### config.mk
export PLATFORM = asap7
export DESIGN_NAME = subword_mem_ctrl
export DESIGN_NICKNAME = d
export VERILOG_FILES = /design/src/rtl/mem_ctrl_pkg.sv /design/src/rtl/subword_lane_unit.sv /design/src/rtl/subword_mem_ctrl.sv
export SDC_FILE = /design/constraint.sdc
export NUM_CORES = 1
export LEC_CHECK = 0
export ABC_AREA = 1
export BUFFER_PORTS_ARGS = -buffer_cell BUFx2_ASAP7_75t_R
export CAP_MARGIN = 10
export CORE_MARGIN = 2
export CORE_UTILIZATION = 55
export CORNER = TC
export DETAILED_ROUTE_END_ITERATION = 10
export GPL_TIMING_DRIVEN = 0
export PLACE_DENSITY = 0.9
export SLEW_MARGIN = 40
export SYNTH_ARGS = -nofsm -noshare
export SYNTH_HDL_FRONTEND = slang
export SYNTH_HIERARCHICAL = 1
export SYNTH_MINIMUM_KEEP_SIZE = 0
export SYNTH_SLANG_ARGS = --single-unit
### constraint.sdc
# times in ps, capacitances in fF
create_clock -name clk -period 410 [get_ports clk]
set_input_delay 61.5 -clock clk [delete_from_list [all_inputs] [get_ports clk]]
set_output_delay 61.5 -clock clk [all_outputs]
set_load 1 [all_outputs]
### src/rtl/mem_ctrl_pkg.sv
// Shared definitions for the sub-word memory controller: request size codes,
// FSM state encoding and the alignment check used at request acceptance.
package mem_ctrl_pkg;

   localparam logic [1:0] SZ_BYTE = 2'b00;
   localparam logic [1:0] SZ_HALF = 2'b01;
   localparam logic [1:0] SZ_WORD = 2'b10;

   typedef enum logic [2:0] {
      ST_IDLE = 3'd0,
      ST_RD   = 3'd1,
      ST_WAIT = 3'd2,
      ST_WR   = 3'd3,
      ST_RESP = 3'd4
   } state_t;

   // Misaligned half/word accesses and the reserved size code are rejected.
   function automatic logic is_misaligned(input logic [1:0] size, input logic [1:0] addr_lo);
      logic mis;
      case (size)
         SZ_BYTE: mis = 1'b0;
         SZ_HALF: mis = addr_lo[0];
         SZ_WORD: mis = (addr_lo != 2'b00);
         default: mis = 1'b1;
      endcase
      return mis;
   endfunction

endpackage

### src/rtl/subword_lane_unit.sv
// Combinational lane logic: merges store data into the addressed lane of a
// read word and extracts/extends the addressed lane for loads.
// Ports: rdata (RAM word), wdata (right-justified store data), size, addr_lo,
//        is_unsigned (zero-extend loads) -> merged (RMW word), load_val.
module subword_lane_unit
   import mem_ctrl_pkg::*;
(
   input  logic [31:0] rdata,
   input  logic [31:0] wdata,
   input  logic [1:0]  size,
   input  logic [1:0]  addr_lo,
   input  logic        is_unsigned,
   output logic [31:0] merged,
   output logic [31:0] load_val
);

   logic [31:0] mask;
   logic [4:0]  shamt;
   logic [31:0] lane;

   // Lane mask and bit offset, little-endian.
   always_comb begin
      mask  = 32'hFFFF_FFFF;
      shamt = 5'd0;
      case (size)
         SZ_BYTE: begin
            mask  = 32'h0000_00FF;
            shamt = {addr_lo, 3'b000};
         end
         SZ_HALF: begin
            mask  = 32'h0000_FFFF;
            shamt = {addr_lo[1], 4'b0000};
         end
         default: ;
      endcase
   end

   // Merge and extract; word size degenerates to full replacement / passthrough.
   always_comb begin
      merged = (rdata & ~(mask << shamt)) | ((wdata & mask) << shamt);
      lane   = (rdata >> shamt) & mask;
      case (size)
         SZ_BYTE: load_val = is_unsigned ? {24'h0, lane[7:0]}  : {{24{lane[7]}}, lane[7:0]};
         SZ_HALF: load_val = is_unsigned ? {16'h0, lane[15:0]} : {{16{lane[15]}}, lane[15:0]};
         default: load_val = lane;
      endcase
   end

endmodule

### src/rtl/subword_mem_ctrl.sv
// Load/store sequencer between the CPU and a word-wide synchronous RAM.
// Sub-word stores are read-modify-write; loads return an extended lane.
// Ports: clk, rst_n (sync, active-low); CPU request req_* with req_ready;
//        one-cycle response rsp_valid/rsp_rdata/rsp_err; RAM port mem_*.
module subword_mem_ctrl
   import mem_ctrl_pkg::*;
#(
   parameter int unsigned ADDR_W = 10
)
(
   input  logic              clk,
   input  logic              rst_n,
   input  logic              req_valid,
   output logic              req_ready,
   input  logic              req_we,
   input  logic [1:0]        req_size,
   input  logic              req_unsigned,
   input  logic [31:0]       req_addr,
   input  logic [31:0]       req_wdata,
   output logic              rsp_valid,
   output logic [31:0]       rsp_rdata,
   output logic              rsp_err,
   output logic              mem_en,
   output logic              mem_we,
   output logic [ADDR_W-1:0] mem_addr,
   output logic [31:0]       mem_wdata,
   input  logic [31:0]       mem_rdata
);

   localparam int unsigned BA_W = ADDR_W + 2;

   state_t            state, state_nx;
   logic              we_q, uns_q, err_q;
   logic [1:0]        size_q;
   logic [BA_W-1:0]   addr_q;
   logic [31:0]       wr_q, res_q;
   logic [31:0]       merged, load_val;
   logic              accept, mis;

   // Byte-address bits above the RAM range are deliberately dropped.
   logic unused_addr_hi;
   assign unused_addr_hi = &{1'b0, req_addr[31:BA_W]};

   assign accept = (state == ST_IDLE) && req_valid;
   assign mis    = is_misaligned(req_size, req_addr[1:0]);

   subword_lane_unit u_lane (
      .rdata       (mem_rdata),
      .wdata       (wr_q),
      .size        (size_q),
      .addr_lo     (addr_q[1:0]),
      .is_unsigned (uns_q),
      .merged      (merged),
      .load_val    (load_val)
   );

   // State register.
   always_ff @(posedge clk) begin
      if (!rst_n) state <= ST_IDLE;
      else        state <= state_nx;
   end

   // Next-state logic.
   always_comb begin
      state_nx = state;
      case (state)
         ST_IDLE: begin
            if (req_valid) begin
               if (mis)                                state_nx = ST_RESP;
               else if (req_we && req_size == SZ_WORD) state_nx = ST_WR;
               else                                    state_nx = ST_RD;
            end
         end
         ST_RD:   state_nx = ST_WAIT;
         ST_WAIT: state_nx = we_q ? ST_WR : ST_RESP;
         ST_WR:   state_nx = ST_RESP;
         ST_RESP: state_nx = ST_IDLE;
         default: state_nx = ST_IDLE;
      endcase
   end

   // State-decoded outputs; RAM strobes are gated so reset can never write.
   always_comb begin
      req_ready = 1'b0;
      mem_en    = 1'b0;
      mem_we    = 1'b0;
      rsp_valid = 1'b0;
      case (state)
         ST_IDLE: req_ready = 1'b1;
         ST_RD:   mem_en    = rst_n;
         ST_WR: begin
            mem_en = rst_n;
            mem_we = rst_n;
         end
         ST_RESP: rsp_valid = 1'b1;
         default: ;
      endcase
   end

   // Request latch, RMW write word and load result.
   always_ff @(posedge clk) begin
      if (!rst_n) begin
         we_q   <= 1'b0;
         uns_q  <= 1'b0;
         err_q  <= 1'b0;
         size_q <= 2'b00;
         addr_q <= '0;
         wr_q   <= 32'h0;
         res_q  <= 32'h0;
      end else if (accept) begin
         we_q   <= req_we;
         uns_q  <= req_unsigned;
         err_q  <= mis;
         size_q <= req_size;
         addr_q <= req_addr[BA_W-1:0];
         wr_q   <= req_wdata;
         res_q  <= 32'h0;
      end else if (state == ST_WAIT) begin
         if (we_q) wr_q  <= merged;
         else      res_q <= load_val;
      end
   end

   assign mem_addr  = addr_q[BA_W-1:2];
   assign mem_wdata = wr_q;
   assign rsp_rdata = res_q;
   assign rsp_err   = err_q;

endmodule

; Word level (Yosys, flattened, before mapping)
; Cells that the tools add are included.
[classes]
div_mod_pow = 0
addsub = 0
n_reduce_logical = 12
n_shift = 3
eq_ne = 8
muxes = 18
n_lt_le_gt_ge = 0
multipliers = 0
bitwise = 7
[op_table]
columns = operator, count
row1 = $mux 32, 5
row2 = $pmux 32 s2, 2
row3 = $and 32x32->32, 3
row4 = $shl 32x5->32, 2
row5 = $not 32->32, 1
row6 = $or 32x32->32, 1
row7 = $shr 32x5->32, 1
row8 = $pmux 3 s4, 1
row9 = $pmux 5 s2, 1
row10 = $mux 3, 3
row11 = $eq 3x2->1 const B, 2
row12 = $reduce_bool 2->1, 3
row13 = $eq 2x1->1 const B, 2
row14 = $logic_not 2->1, 2
row15 = $mux 1, 4
row16 = $reduce_and 2->1, 2
row17 = $reduce_or 2->1, 2
row18 = $eq 3x1->1 const B, 1
row19 = $eq 3x3->1 const B, 1
row20 = $logic_not 3->1, 1
row21 = $pmux 1 s3, 1
row22 = $eq 2x2->1 const B, 1
row23 = $logic_and 1x1->1, 2
row24 = $mux 2, 1
row25 = other kinds (2), 3
[totals]
n_memories = 0
latch_bits = 0
rom_bits = 0
output_inout_bits = 79
register_bits = 84
ramBits = 0
word_cells = 56

; Longest topological paths before layout
; Gate-level depths: netlist (run 1).
[depth]
ltp_word = 9
depth_mapped = 12

; Cells and area by module
; The synthesis (run 1) kept the hierarchy.
[modules_own_cells]
columns = mod, instances, area_each_um2, seq_area_each_um2, cells_each
row1 = subword_mem_ctrl, 1, 70.480, 24.494, 571
row2 = subword_lane_unit, 1, 27.994, 0.000, 272

; Worst setup path after synthesis (run 1)
; Ideal clock, no wire load.
[synth_path]
kind = reg2reg
from = reg size_q[1]
to = reg res_q[16], in the netlist rsp_rdata[16]
arrival_time_ps = 293.3
path_slack_ps = 95.2
synth_period_minus_slack_ps = 314.8
n_path_buf = 2
required_time_ps = 388.5
stages_incl_launch_ff = 11
setup_time_ps = 21.5
path_cell_list = DFFHQNx1 -> INVx1 -> BUFx6f -> NOR2x2 -> NAND2x2 -> AND3x1 -> OAI21x1 -> BUFx12f -> NAND3x2 -> NAND2x1 -> AOI21x1
[synth_via]
elab_chain_cells = 6
word_cells_on_any_way = 9
cone_classes = eq/ne (1) / shift (1) / mux (5) / bitwise (1) / reduce/logical (1)
[synth_lines]
columns = element, line_no
row1 = start: declaration, subword_mem_ctrl.sv:34  ; logic [1:0] size_q;
row2 = start signal: assignment, subword_mem_ctrl.sv:114  ; size_q <= req_size;
row3 = $eq 2x1->1 or $logic_not 2->1 (tied branches), "subword_lane_unit.sv:25, subword_lane_unit.sv:42"
row4 = $pmux 5 s2, subword_lane_unit.sv:25  ; case (size)
row5 = $shr 32x5->32, subword_lane_unit.sv:41  ; lane = (rdata >> shamt) & mask;
row6 = $and 32x32->32, subword_lane_unit.sv:41
row7 = $mux 32 (on tied branches), "subword_lane_unit.sv:44, subword_lane_unit.sv:43"
row8 = $pmux 32 s2 *, subword_lane_unit.sv:42  ; case (size)
row9 = via load_val[16], subword_mem_ctrl.sv:37  ; logic [31:0] merged, load_val;
row10 = end signal: assignment, subword_mem_ctrl.sv:120  ; else res_q <= load_val;
row11 = end: declaration, subword_mem_ctrl.sv:36  ; logic [31:0] wr_q, res_q;
; The timed path passes the listed nets; every way through them passes the cells marked *.
; A chain may end at the register's enable or synchronous reset.

; Final worst setup path (run 1)
[layout_path]
from = reg addr_q[1]
to = reg wr_q[22], in the netlist mem_wdata[22]
[layout_via]
elab_chain_cells = 8
word_cells_on_any_way = 9
cone_classes = shift (2) / mux (4) / bitwise (3)
[layout_lines]
columns = element, line_no
row1 = start: declaration, subword_mem_ctrl.sv:35  ; logic [BA_W-1:0] addr_q;
row2 = start signal: assignment, subword_mem_ctrl.sv:115  ; addr_q <= req_addr[BA_W-1:0];
row3 = $pmux 5 s2 *, subword_lane_unit.sv:25
row4 = $shl 32x5->32, subword_lane_unit.sv:40  ; merged = (rdata & ~(mask << shamt)) | ((wdata & mask) << shamt);
row5 = $not 32->32, subword_lane_unit.sv:40
row6 = $and 32x32->32, subword_lane_unit.sv:40
row7 = $or 32x32->32 *, subword_lane_unit.sv:40
row8 = via merged[22], subword_mem_ctrl.sv:37
row9 = $mux 32 *, subword_mem_ctrl.sv:119  ; if (we_q) wr_q <= merged;
row10 = $mux 32 *, subword_mem_ctrl.sv:118  ; end else if (state == ST_WAIT) begin
row11 = $mux 32 *, subword_mem_ctrl.sv:110  ; end else if (accept) begin
row12 = end signal: assignment, subword_mem_ctrl.sv:116  ; wr_q <= req_wdata;
row13 = end signal: assignment, subword_mem_ctrl.sv:119
row14 = end: declaration, subword_mem_ctrl.sv:36
; The timed path passes the listed nets; every way through them passes the cells marked *. The select of a mux whose other input is x is not followed.

==> results.json, run 1 <==
{
  "status": "finished clean",
  "antenna_cells": 0,
  "tightest_slew_ps": 103,
  "postCtsSetupRepairBufs": 0,
  "drt-total-wl_um": 2400,
  "cp.required_ps": 464,
  "drv_cap": 0,
  "drt-vias-per-instance": 6.89,
  "grt_pass1_wl_um": 3720,
  "drive_above_1_share_pct": 29.1,
  "dieArea_um2": 302,
  "drt_first_pass_iters": 6,
  "dpl.hpwl_um": 1990,
  "ys_seq_area_share_pct": 24.9,
  "via_count": 7670,
  "finalNetCount": 1116,
  "maxSlewViolCount": 0,
  "fin_crit_sh_pct": 85.5,
  "start_util_pct": 57.2,
  "grt-ovfl-total": 0,
  "grt.total_usage_pct": 9.59,
  "ir_worst_vdd_uv": 2380,
  "finalWorstPathRequiredPeriod_ps": 350,
  "synth_top_area_share_pct": 24.9,
  "final_antenna_net_count": 0,
  "yosys-top-cells-area": "DFFHQNx1 25%, NAND3x1 12%, AOI21x1 11%, NAND2x1 10%, OAI21x1 7.9%",
  "die_h_um": 17.4,
  "pre_cts_ws_ps": 70.9,
  "ys.flop_type": "DFFHQNx1",
  "seq_area_um2": 24.5,
  "crit_arrival_ps": 404,
  "area_growth_pct": 16.7,
  "m3_length_um": 1100,
  "rows": 48,
  "path_max_fanout": 10,
  "grt_max_degree": 16,
  "wl_m4_um": 324,
  "clockBufferDepth": 2,
  "ys_types": 29,
  "clock_sinks": 84,
  "synth.cell_area_um2": 98.5,
  "finalHoldViolations": 0,
  "synth_cells": 843,
  "cts_resized": 0,
  "synth_top_cell_by_area": "DFFHQNx1",
  "end_kind": "register",
  "avgRoutedWirePerCell_um": 2.15,
  "power_density_mw_per_mm2": 6990,
  "fill_cells": 918,
  "rsz0062_at_grt": "no",
  "finalSetupViolCount": 0,
  "leakagePower_nw": 94.3,
  "clock.fmax_mhz": 2850,
  "yosysMostFrequentCell": "INVx1",
  "avgSynthCellArea_um2": 0.117,
  "top_layer_used": "M5",
  "worst_slack_ps": 59.6,
  "grt_pass1_vias": 7035,
  "path_class": "register to register",
  "clk_latency_ps": 67,
  "power_mw": 0.804,
  "drc": 0,
  "yosys_warnings": 33,
  "syn_nets": 946,
  "h-tree-depth": 3,
  "wl_m2_um": 838,
  "cts.hold.buffers_added": 0,
  "finClkSkew_ps": 5.01,
  "yosys-top-cells-count": "150 x INVx1, 117 x NAND2x1, 90 x AOI21x1",
  "fin_area_um2": 115,
  "multi_input_area_um2": 61.1,
  "drt_first_iter_violations": 115,
  "root_buffer": "BUFx4",
  "min_path_type": "input port to register",
  "relSlewSlack_pct": 67.8,
  "detailed_place.area_um2": 113,
  "cts_tree": "built",
  "die_w_um": 17.4,
  "clk_pin_slew_ps": 29,
  "core_um2": 172,
  "port_buffers": 159,
  "crit_path_start_kind": "register",
  "io_pins": 182,
  "cts_inserted_buffers": 9,
  "place_congestion": 0.623,
  "tns_ps": 0,
  "async_flop_share_pct": 0,
  "synth_seq_cells": 84
}
==> report_power, final <==
group          internal (mW)  switching [mW]  total [mW]  leakage (nW)
Clock                 0.0810          0.0933       0.174          2.69
Sequential             0.269         0.00890       0.278          18.8
Combinational          0.130           0.221       0.351          72.8
Total                  0.481           0.323       0.804          94.3
==> layer usage <==
layer,up-vias,track usage [%]
M1,3041,-
M2,3963,20.5
M3,553,18.3
M5,0,3.44
M4,113,4.52
M7,-,0
M6,0,0
==> layout by cell type, fill, tap and decap left out, types with 9 or more instances in the layout <==
cell type  count
AND3x1        62
AO21x1        28
OAI21x1       67
AND2x2        10
INVx1        150
NAND2x1      117
BUFx2        222
AOI211x1      13
NAND3x2       10
DFFHQNx1      84
OA21x2         9
NAND3x1       73
NOR2x1        19
AOI21x1       90
BUFx4         10
==> area by class of cell <==
class / instances / share of cell area [%]
clock inverter: 5 / 0.419
timing repair buffer: 159 / 10.1
buffer: 75 / 5.23
clock buffer: 11 / 1.36
tap: 96 / 2.44
multi-input combinational: 529 / 53.2
sequential: 84 / 21.3
inverter: 155 / 5.98
==> worst max-delay path, stage by stage, from the launching register on <==
cell,delay [ps]
DFFHQNx1,65
INVx1,25
INVx1,22
NOR2x1,31
BUFx2,41
BUFx2,38
AND3x1,32
AOI21x1,15
OAI21x1,11
AND3x1,29
OAI21x1,12
AOI21x1,13
==> flip-flops by register name, summed over array words and instances, names as in the netlist <==
| signal | cells |
|---|---|
| addr_q | 12 |
| mem_wdata | 32 |
| size_q | 2 |
| we_q | 1 |
| rsp_err | 1 |
| state | 3 |
| uns_q | 1 |
| rsp_rdata | 32 |
==> cell families after synthesis <==
family / Yosys count / synth area share [%]
compound gates: 228 / 27.4
buf+inv: 230 / 13.1
flops: 84 / 24.9
simple gates: 301 / 34.6
==> metrics by stage <==
step / hold slack [ps] / util, % / instances
after floorplan: 51.4 / - / 843
after global routing: 6.83 / 66.7 / 1114
final: 12.0 / 66.7 / 1114
after global placement: 52.9 / 65.6 / 1098
after CTS: 9.58 / 66.7 / 1114
after detailed placement: 54.5 / 65.6 / 1098
==> path summary, 6_finish.rpt <==
check / cells past startpoint / slack [ps] / startpoint / to
hold / removal: 3 / 12 / req_addr[11] / addr_q[11]$_SDFFE_PN0P_
hold reg to reg: 1 / 54 / size_q[1]$_SDFFE_PN0P_ / size_q[1]$_SDFFE_PN0P_
setup / recovery: 11 / 60 / addr_q[1]$_SDFFE_PN0P_ / mem_wdata[22]$_SDFFE_PN0P_
setup reg to reg: 11 / 60 / addr_q[1]$_SDFFE_PN0P_ / mem_wdata[22]$_SDFFE_PN0P_
Power figures use the tool's default switching activity.
==> inputs of run 2 (changes only) <==
--- a/config.mk
+++ b/config.mk
@@ -13,8 +13,8 @@
 export CORNER = TC
 export DETAILED_ROUTE_END_ITERATION = 10
 export GPL_TIMING_DRIVEN = 0
-export PLACE_DENSITY = 0.9
-export SLEW_MARGIN = 40
+export PLACE_DENSITY = 0.82
+export SLEW_MARGIN = 5
 export SYNTH_ARGS = -nofsm -noshare
 export SYNTH_HDL_FRONTEND = slang
 export SYNTH_HIERARCHICAL = 1
==> results.json, run 2 (synthesis gave the netlist of run 1 again) <==
{
  "fin_area_um2": 115,
  "power_mw": 0.786,
  "rows": 48,
  "crit_path_start_kind": "register",
  "grt_pass1_wl_um": 3720,
  "fill_cells": 977,
  "drt-vias-per-instance": 6.85,
  "min_path_type": "input port to register",
  "finalSetupViolCount": 0,
  "reg2reg_slack_ps": 62,
  "avgRoutedWirePerCell_um": 2.13,
  "leakagePower_nw": 93.8,
  "tns_ps": 0,
  "drc": 0,
  "dpl.hpwl_um": 1970,
  "status": "finished clean",
  "maxSlewViolCount": 0,
  "core_um2": 172,
  "drt_first_pass_iters": 4,
  "dieArea_um2": 302,
  "grt-ovfl-total": 0,
  "drv_cap": 0,
  "postCtsSetupRepairBufs": 0,
  "ir_worst_vdd_uv": 2100,
  "crit_arrival_ps": 286,
  "area_growth_pct": 16.8,
  "power_density_mw_per_mm2": 6830,
  "mostFrequentLayoutCells": "222 x BUFx2, 150 x INVx1, 117 x NAND2x1",
  "layout_commonest_cell": "BUFx2",
  "drt-total-wl_um": 2380,
  "grt_max_degree": 18,
  "cts_inserted_buffers": 9,
  "end_kind": "primary output",
  "place_congestion": 0.629,
  "clk_pin_slew_ps": 32,
  "tightest_slew_ps": 106,
  "cp.required_ps": 349,
  "finalWorstPathRequiredPeriod_ps": 348,
  "clk_latency_ps": 68,
  "detailed_place.area_um2": 113,
  "drt_first_iter_violations": 189,
  "clock.fmax_mhz": 2870,
  "root_buffer": "BUFx4",
  "relSlewSlack_pct": 67.0,
  "die_w_um": 17.4,
  "finalNetCount": 1116,
  "clockBufferDepth": 2,
  "h-tree-depth": 3,
  "final_antenna_net_count": 0,
  "port_buffers": 159,
  "path_class": "register to primary output",
  "cts_tree": "built",
  "die_h_um": 17.4,
  "grt.total_usage_pct": 9.61,
  "cts_resized": 0,
  "finClkSkew_ps": 5.73,
  "start_util_pct": 57.2,
  "rsz0062_at_grt": "no",
  "fin_crit_sh_pct": 84.9,
  "clock_sinks": 84,
  "io_pins": 182,
  "drive_above_1_share_pct": 29.1,
  "grt_pass1_vias": 7027,
  "via_count": 7626,
  "cts.hold.buffers_added": 0,
  "path_max_fanout": 10,
  "finalHoldViolations": 0,
  "antenna_cells": 0
}
run 2: changes by cell type in the layout (fill, tap and decap cells not counted):
cell          previous run  this run
INVx3                    3         1
BUFx24                   1         0
BUFx10                   1         0
CKINVDCx6p67             0         2
INVx6                    2         4
run 2: critical path: stages (launching register included):
cell      delay, ps
DFFHQNx1         78
NAND2x2          25
NOR2x2           31
BUFx2            52
BUFx2            32
run 2: per-stage QoR:
| step | util [%] | hold WS, ps | setup WS [ps] | cells |
|---|---|---|---|---|
| 2_1_floorplan | - | 51.4 | 95.2 | 843 |
| 3_3_place_gp | 65.6 | 52.8 | 71.4 | 1098 |
| 3_5_place_dp | 65.6 | 53.1 | 71.6 | 1098 |
| 4_1_cts | 66.8 | 8.28 | 59.5 | 1114 |
| 5_1_grt | 66.8 | 5.27 | 48.9 | 1114 |
| 6_report | 66.8 | 9.46 | 62.0 | 1114 |
run 2: area by class of cell:
type                       instances  area [µm²]  share of cell area (%)
tap                               96        2.80                    2.43
sequential                        84        24.5                    21.3
clock inverter                     7        1.27                    1.10
inverter                         155        6.87                    5.97
clock buffer                       9       0.919                   0.798
buffer                            75        6.01                    5.22
multi-input combinational        529        61.1                    53.1
timing repair buffer             159        11.6                    10.1
run 2: final timing paths:
| check | startpoint | to | cells past startpoint |
|---|---|---|---|
| max | state[1]$_SDFFE_PN0P_ | req_ready | 4 |
| min | req_addr[11] | addr_q[11]$_SDFFE_PN0P_ | 3 |
| max reg2reg | addr_q[1]$_SDFFE_PN0P_ | mem_wdata[21]$_SDFFE_PN0P_ | 11 |
| min reg2reg | size_q[1]$_SDFFE_PN0P_ | size_q[1]$_SDFFE_PN0P_ | 1 |
run 2: report_power, final:
| group | total, mW | switching [mW] | leakage (nW) | internal (mW) |
|---|---|---|---|---|
| sequential | 0.278 | 0.00871 | 18.8 | 0.269 |
| clock | 0.158 | 0.105 | 2.17 | 0.0530 |
| combinational | 0.350 | 0.220 | 72.8 | 0.130 |
| total | 0.786 | 0.333 | 93.8 | 0.452 |
run 2: per-layer routing:
| metal | track usage (%) | wire [µm] | vias up |
|---|---|---|---|
| M6 | 0 | 0 | 0 |
| M2 | 20.8 | 843 | 3960 |
| M4 | 3.69 | 284 | 120 |
| M7 | 0 | 0 | - |
| M1 | - | - | 3042 |
| M5 | 3.91 | 147 | 0 |
| M3 | 18.5 | 1100 | 504 |
